===== src/rtl/ps2_keycode_sequencer.sv =====
// -----------------------------------------------------------------------------
// ps2_keycode_sequencer
//
// Turns the raw PS/2 scan-code byte stream into complete key events and
// queues them for a consumer.
//   - 0xE0 marks an extended key, 0xF0 marks a key release (break).
//   - 0x00 / 0xFF are keyboard error bytes: they abort any partial sequence.
//   - A prefix not followed by another byte within TIMEOUT cycles is abandoned.
// Completed events go into a small FIFO that the consumer drains over a
// valid/ready handshake.
//
// Optional feature (macro TYPEMATIC_FILTER_EN):
//   Auto-repeat suppression. The last pressed key is remembered, and repeated
//   makes of that key are not queued until it is released or another key is
//   pressed. Without the macro, every make and break is queued.
//
// Parameters:
//   FIFO_DEPTH  event FIFO entries (power of two, >= 2)
//   TIMEOUT     cycles allowed between a prefix byte and the next byte
//
// Ports:
//   clock       system clock
//   resetn      asynchronous reset, active-low
//   byte_in     scan-code byte from the PS/2 receiver
//   byte_valid  one-cycle strobe, byte_in valid
//   evt_code    head event scan code (0 when the FIFO is empty)
//   evt_ext     head event had the 0xE0 prefix
//   evt_break   head event is a key release
//   evt_valid   FIFO non-empty, head event presented
//   evt_ready   consumer accepts the head event when evt_valid=1
//   fifo_count  number of events held
//   overflow    sticky: an event was dropped because the FIFO was full
//   busy        parser is in the middle of a prefixed sequence
// -----------------------------------------------------------------------------
module ps2_keycode_sequencer #(
    parameter int FIFO_DEPTH = 4,
    parameter int TIMEOUT    = 1000000
) (
    input  logic                          clock,
    input  logic                          resetn,
    input  logic [7:0]                    byte_in,
    input  logic                          byte_valid,
    output logic [7:0]                    evt_code,
    output logic                          evt_ext,
    output logic                          evt_break,
    output logic                          evt_valid,
    input  logic                          evt_ready,
    output logic [$clog2(FIFO_DEPTH):0]   fifo_count,
    output logic                          overflow,
    output logic                          busy
);

    localparam int AW = $clog2(FIFO_DEPTH);
    localparam int TW = (TIMEOUT > 1) ? $clog2(TIMEOUT) : 1;

    typedef enum logic [1:0] {
        S_IDLE = 2'd0,
        S_EXT  = 2'd1,
        S_BRK  = 2'd2
    } state_t;

    // ------------------------------------------------------------------
    // Parser
    // ------------------------------------------------------------------
    state_t          state_reg, state_next;
    logic            ext_reg, ext_next;
    logic [TW-1:0]   timer_reg, timer_next;

    logic            parse_push;   // a complete event was recognised this cycle
    logic            parse_ext;
    logic            parse_brk;

    always_ff @(posedge clock or negedge resetn) begin
        if (!resetn) begin
            state_reg <= S_IDLE;
            ext_reg   <= 1'b0;
            timer_reg <= '0;
        end else begin
            state_reg <= state_next;
            ext_reg   <= ext_next;
            timer_reg <= timer_next;
        end
    end

    always_comb begin
        state_next = state_reg;
        ext_next   = ext_reg;
        timer_next = timer_reg;
        parse_push = 1'b0;
        parse_ext  = 1'b0;
        parse_brk  = 1'b0;

        if (byte_valid) begin
            timer_next = '0;
            if (byte_in == 8'h00 || byte_in == 8'hFF) begin
                // Keyboard error: abandon whatever was in progress.
                state_next = S_IDLE;
                ext_next   = 1'b0;
            end else begin
                case (state_reg)
                    S_IDLE: begin
                        if (byte_in == 8'hE0) begin
                            state_next = S_EXT;
                            ext_next   = 1'b1;
                        end else if (byte_in == 8'hF0) begin
                            state_next = S_BRK;
                            ext_next   = 1'b0;
                        end else begin
                            parse_push = 1'b1;
                        end
                    end
                    S_EXT: begin
                        if (byte_in == 8'hE0) begin
                            state_next = S_EXT;
                        end else if (byte_in == 8'hF0) begin
                            state_next = S_BRK;  // extended flag carried into the break
                        end else begin
                            parse_push = 1'b1;
                            parse_ext  = 1'b1;
                            state_next = S_IDLE;
                            ext_next   = 1'b0;
                        end
                    end
                    S_BRK: begin
                        if (byte_in == 8'hF0) begin
                            state_next = S_BRK;
                        end else if (byte_in == 8'hE0) begin
                            // E0 after F0 is malformed; drop the sequence.
                            state_next = S_IDLE;
                            ext_next   = 1'b0;
                        end else begin
                            parse_push = 1'b1;
                            parse_ext  = ext_reg;
                            parse_brk  = 1'b1;
                            state_next = S_IDLE;
                            ext_next   = 1'b0;
                        end
                    end
                    default: begin
                        state_next = S_IDLE;
                        ext_next   = 1'b0;
                    end
                endcase
            end
        end else if (state_reg != S_IDLE) begin
            if (timer_reg == TW'(TIMEOUT - 1)) begin
                state_next = S_IDLE;
                ext_next   = 1'b0;
                timer_next = '0;
            end else begin
                timer_next = timer_reg + TW'(1);
            end
        end
    end

    assign busy = (state_reg != S_IDLE);

    // ------------------------------------------------------------------
    // Auto-repeat filter
    // ------------------------------------------------------------------
    logic push_req;

`ifdef TYPEMATIC_FILTER_EN
    logic       held_v_reg;
    logic       held_ext_reg;
    logic [7:0] held_code_reg;
    logic       held_match;

    assign held_match = held_v_reg && (held_ext_reg == parse_ext) && (held_code_reg == byte_in);
    // Breaks always go through; only a repeated make of the held key is swallowed.
    assign push_req   = parse_push && (parse_brk || !held_match);

    always_ff @(posedge clock or negedge resetn) begin
        if (!resetn) begin
            held_v_reg    <= 1'b0;
            held_ext_reg  <= 1'b0;
            held_code_reg <= 8'h00;
        end else if (parse_push) begin
            if (!parse_brk) begin
                held_v_reg    <= 1'b1;
                held_ext_reg  <= parse_ext;
                held_code_reg <= byte_in;
            end else if (held_match) begin
                held_v_reg <= 1'b0;
            end
        end
    end
`else
    assign push_req = parse_push;
`endif

    // ------------------------------------------------------------------
    // Event FIFO
    // ------------------------------------------------------------------
    logic [9:0]    mem_reg [FIFO_DEPTH];   // {ext, brk, code}
    logic [AW-1:0] wr_ptr_reg;
    logic [AW-1:0] rd_ptr_reg;
    logic [AW:0]   count_reg;
    logic          overflow_reg;
    logic          full;
    logic          pop;
    logic          push_ok;
    logic [9:0]    head;

    assign full      = (count_reg == (AW + 1)'(FIFO_DEPTH));
    assign evt_valid = (count_reg != '0);
    assign pop       = evt_valid && evt_ready;
    // A simultaneous pop frees the slot, so a push into a full FIFO is legal then.
    assign push_ok   = push_req && (!full || pop);

    always_ff @(posedge clock) begin
        if (push_ok) begin
            mem_reg[wr_ptr_reg] <= {parse_ext, parse_brk, byte_in};
        end
    end

    always_ff @(posedge clock or negedge resetn) begin
        if (!resetn) begin
            wr_ptr_reg   <= '0;
            rd_ptr_reg   <= '0;
            count_reg    <= '0;
            overflow_reg <= 1'b0;
        end else begin
            if (push_ok) begin
                wr_ptr_reg <= wr_ptr_reg + AW'(1);
            end
            if (pop) begin
                rd_ptr_reg <= rd_ptr_reg + AW'(1);
            end
            case ({push_ok, pop})
                2'b10:   count_reg <= count_reg + (AW + 1)'(1);
                2'b01:   count_reg <= count_reg - (AW + 1)'(1);
                default: count_reg <= count_reg;
            endcase
            if (push_req && full && !pop) begin
                overflow_reg <= 1'b1;
            end
        end
    end

    // Storage is not reset, so the head is masked while the FIFO is empty.
    assign head       = evt_valid ? mem_reg[rd_ptr_reg] : 10'd0;
    assign evt_ext    = head[9];
    assign evt_break  = head[8];
    assign evt_code   = head[7:0];
    assign fifo_count = count_reg;
    assign overflow   = overflow_reg;

endmodule

===== config.mk =====
export PLATFORM = ihp-sg13g2
export DESIGN_NAME = ps2_keycode_sequencer
export DESIGN_NICKNAME = d
export VERILOG_FILES = /design/src/rtl/ps2_keycode_sequencer.sv
export SDC_FILE = /design/constraint.sdc
export NUM_CORES = 1
export LEC_CHECK = 0
export BUFFER_PORTS_ARGS = -buffer_cell sg13g2_buf_4
export CAP_MARGIN = 20
export CORE_ASPECT_RATIO = 0.75
export CORE_MARGIN = 24
export CORE_UTILIZATION = 45
export DETAILED_ROUTE_END_ITERATION = 16
export HOLD_SLACK_MARGIN = 0.08
export PLACE_DENSITY = 0.66
export SYNTH_ARGS = -nofsm -noshare
export SYNTH_HDL_FRONTEND = slang
export SYNTH_SLANG_ARGS = --single-unit

===== constraint.sdc =====
create_clock -name clock -period 1.4 [get_ports clock]
set_input_delay 0.21 -clock clock [delete_from_list [all_inputs] [get_ports clock]]
set_output_delay 0.21 -clock clock [all_outputs]
set_load 0.03 [all_outputs]

Word-level counts from Yosys, hierarchy flattened
Memories as Yosys holds them, arrays and structs flattened.
Cells that the tools add are included.

storage, ports and cells
  flip-flop bits (word level) = 31
  RAM bits = 40
  input port bits = 12
  memories kept = 1

memories
  memory   depth  width  read ports  clocked after Yosys merged registers in  write ports  RTL line  text
  mem_reg  4      10     1           0                                        1            195       logic [9:0] mem_reg [FIFO_DEPTH];

operators by class
  reductions and logical operators = 18
  eq/ne operators = 11
  muxes and demuxes = 40
  add/subtract/negate cells = 5

operators with widths
  kind                                                  count
  2-to-1 mux 20 bit                                     3
  equality test 8 bit (second input constant)           3
  2-to-1 mux 1 bit                                      23
  adder 20 x 1 -> 20 bit (second input constant)        1
  equality test 20 bit (second input constant)          1
  2-to-1 mux 2 bit                                      8
  2-to-1 mux 10 bit                                     1
  zero test 8 bit                                       1
  nonzero test 2 bit                                    4
  case mux 2 bit (3 select lines)                       1
  case mux 3 bit (2 select lines)                       1
  != test 5 bit (second input constant)                 1
  adder 2 x 1 -> 2 bit (second input constant)          2
  equality test 2 x 1 -> 1 bit (second input constant)  2
  equality test 2 bit (second input constant)           2
  logical AND 1 bit                                     4
  != test 4 bit (second input constant)                 1
  case mux 1 bit (2 select lines)                       2
  AND reduction 4 bit                                   1
  adder 3 x 1 -> 3 bit (second input constant)          1
  equality test 3 bit (second input constant)           1
  case mux 1 bit (3 select lines)                       1
  AND reduction 3 bit                                   1
  nonzero test 3 bit                                    1
  other kinds (5)                                       7

Depth between registers and ports, before layout
Gate-level depths: netlist of run 1.

  word-level depth = 9
  mapped depth = 8
  depth with buffers taken out = 6

Worst setup path after synthesis of run 1
Ideal clock, no wire load.

  kind = input to register
  from = input byte_in[4]
  to = memory mem_reg[1][9]
  buffers on the path = 2
  data arrival time = 1.130 ns
  stages on the path = 8
  slack = 0.148 ns
  setup time = 0.122 ns
  cell sequence = buf_8 and4_1 a21o_1 a21oi_2 nand3b_1 nor2_2 buf_8 mux2_1

on the way
  word-level cells in the longest chain between the ends = 9
  elaborated cells between the ends (all ways) = 20

ends and longest elaborated chain
  item                                           RTL line       text
  start: declaration                             41             input logic [7:0] byte_in,
  equality test 8 bit, on equally long branches  n/a
  2-to-1 mux 1 bit, on equally long branches     105, 115, 127
  2-to-1 mux 1 bit, on equally long branches     113, 125
  case mux 1 bit (2 select lines)                100            case (state_reg)
  2-to-1 mux 1 bit                               95             if (byte_in == 8'h00 || byte_in == 8'hFF) begin
  2-to-1 mux 1 bit                               93             if (byte_valid) begin
  logical AND 1 bit                              209            assign push_ok = push_req && (!full || pop);
  2-to-1 mux 1 bit                               212            if (push_ok) begin
  2-to-1 mux 1 bit (not written as such)         213            mem_reg[wr_ptr_reg] <= {parse_ext, parse_brk, byte_in};
  end: declaration                               195

Parallel ways exist; a longest one is shown, timed or not.

Worst setup path after layout of run 1
  from = register count_reg[1] (netlist: fifo_count[1])
  to = output evt_code[7]

on the way
  word-level cells in the longest chain between the ends = 2

ends and longest elaborated chain
  item                      RTL line  text
  start: declaration        198       logic [AW:0] count_reg;
  start signal: assignment  231       2'b10: count_reg <= count_reg + (AW + 1)'(1);
  start signal: assignment  232       2'b01: count_reg <= count_reg - (AW + 1)'(1);
  start signal: assignment  233       default: count_reg <= count_reg;
  nonzero test 3 bit        206       assign evt_valid = (count_reg != '0);
  2-to-1 mux 10 bit         242       assign head = evt_valid ? mem_reg[rd_ptr_reg] : 10'd0;
  end: declaration          43        output logic [7:0] evt_code,

Every way passes these cells.

==> reports/qor.yml, run 1 <==
portBuffers: 27
cts_buffers: 17
grt_remaining_overflow: 0
drive_above_1_share_pct: 16.3
final_cell_mix: "dfrbpq_1, mux2_1, tiehi"
drtIter0Drc: 92
antenna_found_initial: 0
ir_worst_vdd_uv: 6180
fin_ws_ns: 0.0890
worst_pin_slew_ns: 0.328
max_cap_viol_count: 0
final_common_cell: "dfrbpq_1"
path_clk_slew_ns: 0.03
regArea_mm2: 0.00348
violations: "max-fanout violations"
ctsHtreeMaxLevel: 4
viasPerCell: 5.70
ys_ff_latch: 71
die_area_mm2: 0.0282
cpPeakStageDelay_ns: 0.21
first_pass_iters: 4
die_w_um: 186
grt_pass1_vias: 2729
insertion_delay_ns: 0.33
fin_skew_ns: 0.00268
max_slew_margin_pct: 86.9
yosysUniqueCellTypes: 34
cts_buffer_depth: 2
clock-sinks: 71
design.core.area_mm2: 0.0135
dpl_cell_area_mm2: 0.00718
dieHeight_um: 152
fillCellCount: 697
setup_viol: 0
cp.required_ns: 1.19
synth.top_cells.by_area: "dfrbpq_1, mux2_1, mux4_1"
fmax_mhz: 763
power_density_mw_per_mm2: 927
finish.utilization_pct: 59.0
path_cells: "buf_8, or3_1, buf_2, and2_1, buf_4"
ys_seq_area_share_pct: 54.1
row_count: 26
grt_pass1_wl_mm: 17.2
cts.root.buffer_cell: "buf_4"
cts_tree: "built"
critPathKind: "reg2out"
min_path_type: "in2reg"
area.growth.synth_to_final_pct: 24.3
final_hold_viol_count: 0
synth_compound_gate_area_share_pct: 3.84
synth_comb_area_leader: "multiplexers"
whs_ns: 0.102
combPwrFrac_pct: 29.4
final.min_clock_period_ns: 1.31
drv_fanout: 1
power_frac_seq_pct: 51.2
tap_cells: 0
p_leak_uw: 0.398
yosysTopAreaCell: "dfrbpq_1"
rsz0062_at_grt: "false"
critPathMaxFanout: 6
antenna_cells: 0
remaining_drc_errors: 0
p_sw_share_pct: 22.8
fin_area_mm2: 0.00799
layout.nets: 435
largest_register_ffs: 40
io_pins: 28
status: "complete, but fails checks"
postSynthCellCount: 298
clkPwrFrac_pct: 19.4
start_util_pct: 47.5
synth-warning-count: 1
grt_usage_pct: 5.38
slowest_stage: "dfrbpq_2"
grt_max_degree: 17
syn_area_mm2: 0.00643
totalWireLength_mm: 10.7
synthXorXnorAreaFrac_pct: 4.97
vias: 2450
dp_slack_ns: -0.00590
muxShareOfSynthArea_pct: 17.5
worstPathArrival_ns: 1.10
period_share_pct: 93.6
start_kind: "flop"
p_sw_uw: 1690
multi_input_comb_area_mm2: 0.00272
syn_avg_cell_area_um2: 21.6
hpwl_mm: 7.83
yosys.area.top_type_share_pct: 54.1
slew_viol_final: 0
place.gp.congestion: 0.462
ant_nets: 0
synth-simple-area-share_pct: 15.8
end_kind: "output port"
p_int_uw: 5710
avgRoutedWirePerCell_um: 24.8
-- routing by layer --
layer	wire, um	part of all wire [%]	global-route usage, %
Metal2	5330	50	11.6
Metal5	0	0	0
Metal3	5300	50	10.0
Metal4	38	0.36	0
-- cells by family (layout without fill, tap and decap cells) --
family	count (synthesis)	count (layout)
compound gates	23	23
xor+xnor	22	22
buf+inv	21	114
flops	71	71
mux	51	51
other cells	1	40
simple gates	109	109
-- path summary, 6_finish.rpt --
kind                                      startpoint                        end  slack (ns)  cells past startpoint
setup reg to reg            timer_reg[6]$_DFFE_PN0P_  timer_reg[17]$_DFFE_PN0P_        0.11                      6
hold / removal                            byte_in[0]    mem_reg[0][0]$_DFFE_PP_        0.10                      2
max in group asynchronous                     resetn  timer_reg[17]$_DFFE_PN0P_        0.66                      3
setup / recovery           fifo_count[1]$_DFFE_PN0P_                evt_code[7]        0.09                      5
min in group asynchronous                     resetn   timer_reg[6]$_DFFE_PN0P_        0.45                      2
hold reg to reg             timer_reg[5]$_DFFE_PN0P_   timer_reg[5]$_DFFE_PN0P_        0.29                      2
-- critical path: cells and delay by family, from the launching register on --
| family | cells | cell delay, ns |
|---|---|---|
| buffers and inverters | 3 | 0.30 |
| and+or+nand+nor | 2 | 0.27 |
| DFF | 1 | 0.21 |
-- cell usage after synthesis --
library cell	instances
nor3_2	2
tiehi	1
nand4_1	8
a21o_1	5
inv_1	8
dfrbpq_1	71
and3_1	1
xnor2_1	11
and2_1	12
nor4_1	5
and4_1	4
or2_1	4
nor2_2	2
nor3_1	4
nand2b_1	5
nand3_1	6
nand3b_1	2
mux2_1	41
a221oi_1	1
buf_1	6
a21oi_1	7
a21oi_2	1
nor2b_1	5
buf_8	6
or3_1	2
nand2_1	15
o21ai_1	6
nor4_2	2
a21o_2	1
mux4_1	10
buf_2	1
nor2_1	30
xor2_1	11
a22oi_1	2
-- power groups by stage --
stage | sequential [uW] | clock [uW] | combinational, uW
finish | 3790 | 1440 | 2180
global route | 3840 | 1550 | 2340
CTS | 3790 | 1460 | 2140
detailed placement | 3800 | 0 | 2110
global placement | 3790 | 0 | 2100
floorplan | 3780 | 0 | 1460
-- metrics by stage --
step / cells / TNS, ns / total power, uW
after floorplan: 337 / 0 / 5240
after global placement: 385 / 0 / 5890
after detailed placement: 385 / -0.00590 / 5900
after CTS: 422 / 0 / 7380
after global routing: 430 / 0 / 7740
final: 430 / 0 / 7400
-- layout make-up --
cell class                 count  share of cell area (%)
sequential                    71                    43.6
clock inverter                 9                   0.613
inverter                       8                   0.545
timing repair buffer          80                    12.7
tie                           40                    3.63
clock buffer                  17                    4.90
multi-input combinational    205                    34.0
-- what timing repair did --
| action | in CTS | in global routing |
|---|---|---|
| pin swaps | 1 | 1 |
| hold buffers | 11 | 7 |
| setup buffers | 1 | 1 |
| setup endpoints to repair | 11 | 37 |
| resized for setup | 4 | 12 |
| hold endpoints to repair | 8 | 12 |
| cloned | 0 | 0 |
No activity file was read; power rests on OpenSTA's default activity.
==> run 2, diff against run 1 <==
- clock period: 1.4 -> 1.33 ns (I/O delays scaled with it)
==> reports/qor.yml, run 2 (synthesis gave the netlist of run 1 again) <==
grt-busiest-layer: "Metal2"
place.gp.congestion: 0.467
grt_usage_pct: 5.43
ir_worst_vdd_uv: 7620
totalWireLength_mm: 10.7
portBuffers: 27
grt_pass1_vias: 2771
combPwrFrac_pct: 30.4
p_sw_uw: 1830
remaining_drc_errors: 0
cts_buffers: 17
path_clk_slew_ns: 0.03
status: "complete, but fails checks"
grt_pass1_wl_mm: 17.4
slew_viol_final: 0
worst_pin_slew_ns: 0.304
p_sw_share_pct: 23.0
rsz0062_at_grt: "true"
start_kind: "flop"
fin_skew_ns: 0.00293
fin_ws_ns: 0.0436
final_hold_viol_count: 0
layout.nets: 438
cts.root.buffer_cell: "buf_4"
critPathMaxFanout: 8
cpPeakStageDelay_ns: 0.20
power_density_mw_per_mm2: 986
drv_fanout: 1
tap_cells: 0
io_pins: 28
min_to: "ext_reg$_DFFE_PN0P_"
violations: "max-fanout violations"
dpl_cell_area_mm2: 0.00729
cp_num_buf_inv: 3
worst_path_most_repeated_cell: "buf_8"
cts_buffer_depth: 2
fmax_mhz: 777
clkPwrFrac_pct: 19.1
crit_family: "simple AND/OR/NAND/NOR gates"
cp.required_ns: 1.13
avgRoutedWirePerCell_um: 24.8
hpwl_mm: 7.76
finish.utilization_pct: 59.6
ant_nets: 0
setup_viol: 0
ctsHtreeMaxLevel: 4
use_metal3_pct: 10.1
die_area_mm2: 0.0282
path_cells: "buf_8, or3_1, buf_8, and2_2, buf_8"
final_cell_mix: "dfrbpq_1, mux2_1, tiehi"
max_slew_margin_pct: 87.9
drive_above_1_share_pct: 17.8
worstRegToRegCells: 6
grt_util_metal2_pct: 11.6
vias: 2479
clock-sinks: 71
start_util_pct: 47.5
final_common_cell: "dfrbpq_1"
p_leak_uw: 0.401
grt.metal4_usage_pct: 0.0619
design.core.area_mm2: 0.0135
grt_remaining_overflow: 0
worstReg2RegEnd: "mem_reg[2][4]$_DFFE_PP_"
period_share_pct: 96.7
end_kind: "output port"
r2r_slack_ns: 0.12
grt_max_degree: 17
area.growth.synth_to_final_pct: 25.4
die_w_um: 186
row_count: 26
first_pass_iters: 4
final.min_clock_period_ns: 1.29
largest_register_ffs: 40
antenna_cells: 0
drtIter0Drc: 132
cts_tree: "built"
viasPerCell: 5.73
slowest_stage: "or3_1"
rr_startpoint: "fifo_count[2]$_DFFE_PN0P_"
dieHeight_um: 152
antenna_found_initial: 0
critPathKind: "reg2out"
worstPathArrival_ns: 1.09
dp_slack_ns: -0.0277
p_int_uw: 6120
hp-start: "byte_valid"
min_path_type: "in2reg"
worstHoldPathCells: 4
fin_area_mm2: 0.00806
insertion_delay_ns: 0.33
setup_tns_ns: 0
power_frac_seq_pct: 50.4
max_cap_viol_count: 0
[run 2: changes by cell type in the layout (fill, tap and decap cells not counted), moves of 3 or more]
cell           change
buf_8              +7
buf_1              +5
dlygate4sd3_1      -5
buf_4              -3
dfrbpq_1           -3
dfrbpq_2           +3
[run 2: power groups by stage]
stage | Clock (uW) | Combinational [uW] | Sequential [uW]
floorplan | 0 | 1540 | 3970
global placement | 0 | 2260 | 3990
detailed placement | 0 | 2270 | 4000
CTS | 1550 | 2380 | 4000
global route | 1650 | 2600 | 4060
finish | 1520 | 2420 | 4010
[run 2: final cells by class]
| class | instances | area (um^2) |
|---|---|---|
| Fill cell | 677 | 5480 |
| Tie cell | 40 | 290 |
| Sequential cell | 71 | 3490 |
| Multi-Input combinational cell | 205 | 2720 |
| Timing Repair Buffer | 83 | 1080 |
| Inverter | 8 | 43.5 |
| Clock buffer | 17 | 392 |
| Clock inverter | 9 | 49.0 |
[run 2: worst register-to-register path: stages (launching register included)]
cell and delay [ns]:
dfrbpq_2 0.23, inv_1 0.05, nor4_1 0.27, nand2b_1 0.19, nor3_2 0.06, buf_2 0.13, mux2_1 0.15
[run 2: worst max path at each step]
stage,startpoint,to,slack [ns],cells after the start
3_3_place_gp,byte_in[2],fifo_count[0]$_DFFE_PN0P_,-0.03,8
5_1_grt,fifo_count[0]$_DFFE_PN0P_,evt_code[4],-0.03,5
3_5_place_dp,byte_in[2],fifo_count[0]$_DFFE_PN0P_,-0.03,8
6_report,fifo_count[0]$_DFFE_PN0P_,evt_code[4],0.04,5
4_1_cts,rd_ptr_reg[0]$_DFFE_PN0P_,evt_code[5],0.00006,4
2_1_floorplan,byte_in[4],mem_reg[1][9]$_DFFE_PP_,0.09,8
[run 2: per-stage QoR]
stage / total power, uW / std cells / hold slack (ns)
final: 7950 / 433 / 0.164
after global routing: 8310 / 433 / 0.158
after CTS: 7920 / 430 / 0.0862
after detailed placement: 6270 / 392 / 0.286
after global placement: 6250 / 392 / 0.284
after floorplan: 5520 / 337 / 0.265
[run 2: metal layers]
layer / up-vias / wire length, um / share of wire (%)
Metal1: 1341 / - / -
Metal2: 1111 / 5290 / 49
Metal3: 25 / 5370 / 50
Metal4: 2 / 77 / 0.72
Metal5: - / 4 / 0.037
[run 2: what timing repair did]
action / 4_1_cts / 5_1_grt
endpoints found under the setup margin: 10 / 14
setup buffers: 1 / 2
endpoints found under the hold margin: 25 / 2
resized for setup: 11 / 12
hold buffers: 12 / 1
pin swaps: 1 / 5
